<file path="config.mk">
export PLATFORM = ihp-sg13g2
export DESIGN_NAME = smg_scan_driver
export DESIGN_NICKNAME = d
export VERILOG_FILES = /design/src/rtl/smg_scan_driver.sv
export SDC_FILE = /design/constraint.sdc
export NUM_CORES = 1
export LEC_CHECK = 0
export BUFFER_PORTS_ARGS = -buffer_cell sg13g2_buf_1
export CAP_MARGIN = 20
export CORE_MARGIN = 25
export CORE_UTILIZATION = 39
export CTS_BUF_LIST = sg13g2_buf_4 sg13g2_buf_8
export DETAILED_ROUTE_END_ITERATION = 8
export SETUP_SLACK_MARGIN = 0.5
export SLEW_MARGIN = 5
export SYNTH_ARGS = -nofsm -noshare
export SYNTH_HDL_FRONTEND = slang
export SYNTH_SLANG_ARGS = --single-unit
</file>
<file path="constraint.sdc">
create_clock -name clk -period 6.4 [get_ports clk]
set_input_delay 1.28 -clock clk [delete_from_list [all_inputs] [get_ports clk]]
set_output_delay 1.28 -clock clk [all_outputs]
set_load 0.01 [all_outputs]
</file>
<file path="src/rtl/smg_scan_driver.sv">
// Multiplexed common-anode 7-segment scan driver with frame-synchronised shadow
// registers, leading-zero suppression, per-digit blink and PWM brightness.
module smg_scan_driver #(
  parameter int N_DIGITS     = 4,
  parameter int CLK_DIV      = 100000,
  parameter int BR_W         = 3,
  parameter int BLINK_FRAMES = 64
) (
  input  logic                  clk,
  input  logic                  rst,
  input  logic [4*N_DIGITS-1:0] data,
  input  logic [N_DIGITS-1:0]   dp,
  input  logic [N_DIGITS-1:0]   blink_mask,
  input  logic                  lz_en,
  input  logic [BR_W-1:0]       brightness,
  input  logic                  load,
  output logic [N_DIGITS-1:0]   sm_wei,
  output logic [7:0]            sm_duan,
  output logic                  frame_done
);

  localparam int CW   = $clog2(CLK_DIV);
  localparam int IW   = $clog2(N_DIGITS);
  localparam int FW   = (BLINK_FRAMES > 1) ? $clog2(BLINK_FRAMES) : 1;
  localparam int STEP = CLK_DIV / (2 ** BR_W);

  localparam logic [CW-1:0]       CNT_MAX = CW'(CLK_DIV - 1);
  localparam logic [IW-1:0]       IDX_MAX = IW'(N_DIGITS - 1);
  localparam logic [FW-1:0]       FR_MAX  = FW'(BLINK_FRAMES - 1);
  localparam logic [N_DIGITS-1:0] ONE     = N_DIGITS'(1);

  typedef struct packed {
    logic [4*N_DIGITS-1:0] data;
    logic [N_DIGITS-1:0]   dp;
    logic [N_DIGITS-1:0]   blink;
  } disp_t;

  logic [CW-1:0] cnt;
  logic [IW-1:0] idx;
  logic [FW-1:0] fcnt;
  logic          phase;
  logic          pend;
  disp_t         pend_r, act_r, in_s;
  logic          tick, boundary, lit;
  logic [31:0]   on_lim;
  logic [N_DIGITS-1:0]      zab;
  logic                     run;
  logic [N_DIGITS-1:0][7:0] seg_d;

  function automatic logic [6:0] hex7(input logic [3:0] n);
    case (n)
      4'h0: return 7'h40;
      4'h1: return 7'h79;
      4'h2: return 7'h24;
      4'h3: return 7'h30;
      4'h4: return 7'h19;
      4'h5: return 7'h12;
      4'h6: return 7'h02;
      4'h7: return 7'h78;
      4'h8: return 7'h00;
      4'h9: return 7'h10;
      4'hA: return 7'h08;
      4'hB: return 7'h03;
      4'hC: return 7'h46;
      4'hD: return 7'h21;
      4'hE: return 7'h06;
      default: return 7'h0E;
    endcase
  endfunction

  assign tick     = (cnt == CNT_MAX);
  assign boundary = tick && (idx == IDX_MAX);
  assign in_s     = '{data: data, dp: dp, blink: blink_mask};

  always_ff @(posedge clk or posedge rst) begin
    if (rst) begin
      cnt        <= '0;
      idx        <= '0;
      frame_done <= 1'b0;
    end else begin
      cnt        <= tick ? '0 : cnt + 1'b1;
      frame_done <= boundary;
      if (tick) idx <= (idx == IDX_MAX) ? '0 : idx + 1'b1;
    end
  end

  // A load coinciding with the boundary is kept pending for the next frame.
  always_ff @(posedge clk or posedge rst) begin
    if (rst) begin
      pend_r <= '0;
      act_r  <= '0;
      pend   <= 1'b0;
    end else begin
      if (boundary && pend) act_r <= pend_r;
      if (load) begin
        pend_r <= in_s;
        pend   <= 1'b1;
      end else if (boundary) begin
        pend   <= 1'b0;
      end
    end
  end

  always_ff @(posedge clk or posedge rst) begin
    if (rst) begin
      fcnt  <= '0;
      phase <= 1'b0;
    end else if (boundary) begin
      if (fcnt == FR_MAX) begin
        fcnt  <= '0;
        phase <= ~phase;
      end else begin
        fcnt  <= fcnt + 1'b1;
      end
    end
  end

  // zab[i]: nibbles N_DIGITS-1..i are all zero.
  always_comb begin
    run = 1'b1;
    zab = '0;
    for (int i = N_DIGITS - 1; i >= 0; i--) begin
      run    = run & (act_r.data[4*i +: 4] == 4'h0);
      zab[i] = run;
    end
  end

  for (genvar gi = 0; gi < N_DIGITS; gi++) begin : g_dig
    logic [3:0] nib;
    logic       supp;
    assign nib  = act_r.data[4*gi +: 4];
    assign supp = lz_en && (gi != 0) && zab[gi];
    assign seg_d[gi] = (phase && act_r.blink[gi]) ? 8'hFF
                     : {~act_r.dp[gi], supp ? 7'h7F : hex7(nib)};
  end

  assign on_lim = 32'(brightness) * 32'(STEP);
  assign lit    = (&brightness) || (32'(cnt) < on_lim);

  // wei and duan share one register stage so a digit change never glitches.
  always_ff @(posedge clk or posedge rst) begin
    if (rst) begin
      sm_wei  <= '1;
      sm_duan <= 8'hFF;
    end else if (lit) begin
      sm_wei  <= ~(ONE << idx);
      sm_duan <= seg_d[idx];
    end else begin
      sm_wei  <= '1;
      sm_duan <= 8'hFF;
    end
  end

endmodule

</file>
==> impl_metrics.tcl, run 1 <==
set metrics [dict create \
    rows 40 \
    ys.flop_type "dfrbpq_1" \
    grt_pass1_vias 4069 \
    drive_gt1_frac 0.0430 \
    hp-class "flip-flop to flip-flop" \
    routed-via-count 4125 \
    synth_top_area_share 0.460 \
    globalplace.congestion 0.484 \
    track_usage 0.0533 \
    finClkSkew_ps 6.57 \
    cts_tree "done" \
    synth_cell_type_count 38 \
    slew_headroom 0.842 \
    wl_per_cell_um 25.3 \
    finalPower_uw 1130 \
    synth.avg_cell_area_um2 16.7 \
    synth_cells 560 \
    cpMostUsedCell "buf_1" \
    metal3_length_um 7020 \
    io_pins 44 \
    worst_slew_pin_slew_ps 396 \
    tns_ps 0 \
    multi_input_area_um2 4320 \
    wl_metal2_um 8300 \
    synth_warnings 1 \
    crit_type "input pin to flip-flop" \
    start_kind "input pin" \
    drv_cap 0 \
    port-buffer-count 43 \
    worst_path_max_delay_cell "a221oi_1" \
    maxSlewViolCount 0 \
    path_max_fanout 8 \
    grt-ovfl-total 0 \
    setup_viol 0 \
    die_area_um2 42000 \
    routed_wl_um 15900 \
    syn_nets 591 \
    core_area_um2 23400 \
    numCtsBuffers 17 \
    cts_root_buffer "buf_8" \
    synthTopCellsByArea "dfrbpq_1 46%, mux2_1 10%, o21ai_1 5.0%" \
    r2r_slack_ps 4450 \
    critPathMaxStageDelay_ps 310 \
    power.ir.vdd_worst_uv 2800 \
    die_y_um 205 \
    die_w_um 205 \
    synthesis.area_um2 9370 \
    ys_top_cells_by_count "88 x dfrbpq_1, 53 x mux2_1, 52 x o21ai_1" \
    yosysMostFrequentCell "dfrbpq_1" \
    cts_resized 0 \
    via_per_inst 6.57 \
    drc 0 \
    finalHoldViolCount 0 \
    diodes 0 \
    p_leak_uw 0.887 \
    nNetsFinal 653 \
    grt_pass1_wl_um 26000 \
    post-synth-top-area-cell "dfrbpq_1" \
    dr_wl_metal4_um 585 \
    fin_util 0.426 \
    ys_ff_latch 88 \
    cp.required_ps 6510 \
    antenna_found_initial 0 \
    critPathArrivalTime_ps 2990 \
    htreeDepth 4 \
    cp-end-kind "flip-flop" \
    status "finished with violations" \
    ant_nets 0 \
    finalCritPeriodShare 0.450 \
    hold_buffers 0 \
    start_util 0.401 \
    rsz0062_at_grt "no" \
    fmax_mhz 347 \
    clock_sinks 88 \
    violations "fanout limit" \
    firstDrtPassIters 4 \
    cts_setup_buffers 0 \
    clock_latency_ps 230 \
    clock_path_buffers 2 \
    clk_pin_slew_worst_paths_ps 30 \
    syn_to_final_growth_pct 6.16 \
    nWellTaps 0 \
    fillCellCount 1417 \
    post-dp-hpwl_um 12500 \
    regArea_um2 4310 \
    power_density_nw_per_um2 114 \
    grt_max_degree 17 \
    ys_seq_area_frac 0.460 \
    cp_cell_sequence "buf_1 -> buf_1 -> buf_1 -> xnor2_1 -> and4_1 -> o21ai_1 -> a221oi_1 -> a221oi_1 -> buf_1 -> and4_1" \
    drv_fanout 1 \
    initialDrtViolationCount 252 \
    period_minus_slack_ps 2880 \
]
## report_power, final
part | switching, uW | internal [uW]
Combinational | 22.3 | 18.8
Sequential | 4.81 | 747
Clock | 139 | 197
Total | 166 | 963
## metal layers
metal | GRT usage | up-vias | part of all wire
Metal1 | - | 2131 | -
Metal2 | 0.137 | 1880 | 0.52
Metal3 | 0.0818 | 112 | 0.44
Metal4 | 0.000210 | 2 | 0.037
Metal5 | 0 | - | 0.0010
## critical path, delay by kind of cell
| kind | cells | cell delay (ps) |
|---|---|---|
| xor+xnor | 1 | 140 |
| buf+inv | 4 | 750 |
| simple gates | 2 | 280 |
| compound gates | 3 | 530 |
## flip-flops by register name, summed over array words and instances (netlist names)
signal / cells
phase: 1
cnt: 17
frame_done: 1
pend_r: 24
sm_duan: 8
act_r: 24
idx: 2
fcnt: 6
pend: 1
sm_wei: 4
## cell families (layout without fill, tap and decap cells)
logic type             after synthesis  after routing  synth area share
AO/OA/AOI/OAI                      118            118             0.127
XOR/XNOR                            28             28            0.0434
buffers and inverters               85            153            0.0788
flip-flops                          88             88             0.460
multiplexers                        54             54             0.107
AND/OR/NAND/NOR                    187            187             0.184
## area by class of cell
type,count,area share
clock buffers,17,0.0403
inverters,33,0.0182
flip-flops and latches,88,0.433
repair buffers,95,0.0693
multi-input cells,387,0.435
clock inverters,8,0.00438
## final timing paths
check | startpoint | end | cells past startpoint
hold reg to reg | fcnt[3] | fcnt[3] | 1
max in group asynchronous | rst | cnt[15] | 5
min in group asynchronous | rst | act_r[3] | 2
setup reg to reg | cnt[15] | act_r[0] | 7
hold / removal | fcnt[3] | fcnt[3] | 1
setup / recovery | brightness[2] | sm_duan[5] | 10
## through the flow
stage          cell area [um2]  hold WS (ps)  worst slack [ps]  instances
3_5_place_dp              9510           273              3290        603
4_1_cts                   9950           286              3540        628
5_1_grt                   9950           303              3360        628
3_3_place_gp              9510           270              3390        603
2_1_floorplan             9370           259              3390        560
6_report                  9950           284              3520        628
## cells in the final DEF, fill, tap and decap left out, types with 2 or more instances in the layout
cell type	count
buf_1	95
dfrbpq_1	88
mux2_1	53
o21ai_1	52
inv_1	40
nand2_1	34
a21oi_1	34
nor2_1	32
and2_1	20
nand3_1	20
xnor2_1	19
nor2b_1	19
buf_8	17
a221oi_1	15
a22oi_1	12
nand2b_1	12
nor3_1	11
xor2_1	9
or2_1	6
and4_1	5
and3_1	5
a21o_1	5
or4_1	4
nand3b_1	4
nor4_1	3
nor4_2	2
and3_2	2
nand4_1	2
Power figures use the tool's default switching activity.
==> inputs of run 2 (changes only) <==
==> constraint.sdc (replaced) <==
create_clock -name clk -period 2.4 [get_ports clk]
set_input_delay 0.48 -clock clk [delete_from_list [all_inputs] [get_ports clk]]
set_output_delay 0.48 -clock clk [all_outputs]
set_load 0.01 [all_outputs]
==> run 2 against run 1 <==
Compared with the run above:
- the flow still finishes with violations (fanout limit)
- setup slack worse by 2900 ps
- routed wire length is 2.7% higher
- clock power grew to 2.7 times the previous value
- final cell count rose by 1.8%
- sequential share of layout area decreased by 0.36 points
- non-clock buffer count increased by 11
- register-to-register slack worse by 3700 ps
- critical endpoint is now sm_duan[1]
==> impl_metrics.tcl, run 2 (synthesis results as in run 1) <==
set metrics [dict create \
    grt_pass1_wl_um 26200 \
    whs_ps 284 \
    core_area_um2 23400 \
    die_area_um2 42000 \
    layout_common_cells "105 x buf_1, 88 x dfrbpq_1, 53 x mux2_1" \
    largestRegisters "act_r (24), pend_r (24), cnt (17)" \
    grt-ovfl-total 0 \
    tns_ps 0 \
    finalCritPeriodShare 0.727 \
    post-dp-hpwl_um 12900 \
    ant_nets 0 \
    htreeDepth 4 \
    firstDrtPassIters 4 \
    routed_wl_um 16400 \
    hold_depth 1 \
    finClkSkew_ps 9.53 \
    die_w_um 205 \
    critPathArrivalTime_ps 1860 \
    placedCellCount 612 \
    syn_to_final_growth_pct 7.05 \
    nNetsFinal 664 \
    fin_util 0.429 \
    drc 0 \
    reg2regPathDepth 7 \
    start_kind "input pin" \
    slew_headroom 0.857 \
    drive_gt1_frac 0.0454 \
    grt_pass1_vias 4180 \
    status "finished with violations" \
    clk_pin_slew_worst_paths_ps 30 \
    globalplace.congestion 0.481 \
    numCtsBuffers 17 \
    diodes 0 \
    io_pins 44 \
    clock_sinks 88 \
    crit_type "input pin to flip-flop" \
    power_density_nw_per_um2 300 \
    start_util 0.401 \
    routed-via-count 4102 \
    place_area_um2 9570 \
    worst_slew_pin_slew_ps 359 \
    rsz0062_at_grt "no" \
    nWellTaps 0 \
    rows 40 \
    cts_resized 0 \
    cp-end-kind "flip-flop" \
    drv_cap 0 \
    maxSlewViolCount 0 \
    finalHoldViolCount 0 \
    grt_max_degree 17 \
    port-buffer-count 43 \
    drv_fanout 1 \
    final_common_cell "buf_1" \
    clock_path_buffers 2 \
    cp.required_ps 2520 \
    wl_per_cell_um 25.6 \
    layout.cells.non_filler 639 \
    cts_tree "done" \
    setup_viol 0 \
    hp-class "flip-flop to flip-flop" \
    cts_root_buffer "buf_8" \
    clock_latency_ps 230 \
    p_leak_uw 0.884 \
    die_y_um 205 \
    violations "fanout limit" \
    track_usage 0.0529 \
    design_area_um2 10000 \
    path_max_fanout 8 \
    power.ir.vdd_worst_uv 5590 \
    fmax_mhz 574 \
    initialDrtViolationCount 192 \
    period_minus_slack_ps 1740 \
    via_per_inst 6.42 \
    antenna_found_initial 0 \
]
run 2: worst paths after layout:
check	endpoint	slack (ps)	from
worst min register to register	fcnt[1]	280	fcnt[1]
min in group asynchronous	pend_r[21]	510	rst
worst max register to register	phase	720	cnt[15]
max in group asynchronous	fcnt[5]	1340	rst
worst max-delay path	sm_duan[1]	660	brightness[2]
worst min-delay path	fcnt[1]	280	fcnt[1]
run 2: stage by stage:
stage          setup slack, ps  total power (uW)
2_1_floorplan              814              2100
3_3_place_gp               371              2130
3_5_place_dp               333              2140
4_1_cts                    575              3040
5_1_grt                    532              3110
6_report                   656              3010
run 2: per-layer routing:
| layer | up-vias | track usage | wire, um |
|---|---|---|---|
| Metal1 | 2158 | - | - |
| Metal2 | 1870 | 0.132 | 8730 |
| Metal3 | 74 | 0.0848 | 7330 |
| Metal4 | 0 | 0.000210 | 291 |
| Metal5 | - | 0 | 0 |
run 2: repair_timing:
action                                  in CTS  in global routing
hold buffers                                 0                  0
setup buffers                                0                  2
endpoints found under the setup margin       0                 10
run 2: final cells by class:
type	count	area (um2)
fill	1405	13300
multi-input combinational	387	4320
sequential	88	4310
timing repair buffer	106	771
clock buffer	17	401
inverter	33	183
clock inverter	8	43.5
run 2: critical path, cell delays in order:
cell and delay [ps]:
buf_1 130, buf_1 200, buf_1 140, o21ai_1 80, a221oi_1 170, o21ai_1 120, a221oi_1 160, buf_2 130
buf_1 120, and3_1 130
run 2: power by group:
part | total [uW] | switching (uW) | internal [uW]
registers | 2010 | 12.8 | 1990
clock network | 894 | 368 | 525
logic | 112 | 60.8 | 51.5
total | 3010 | 442 | 2570
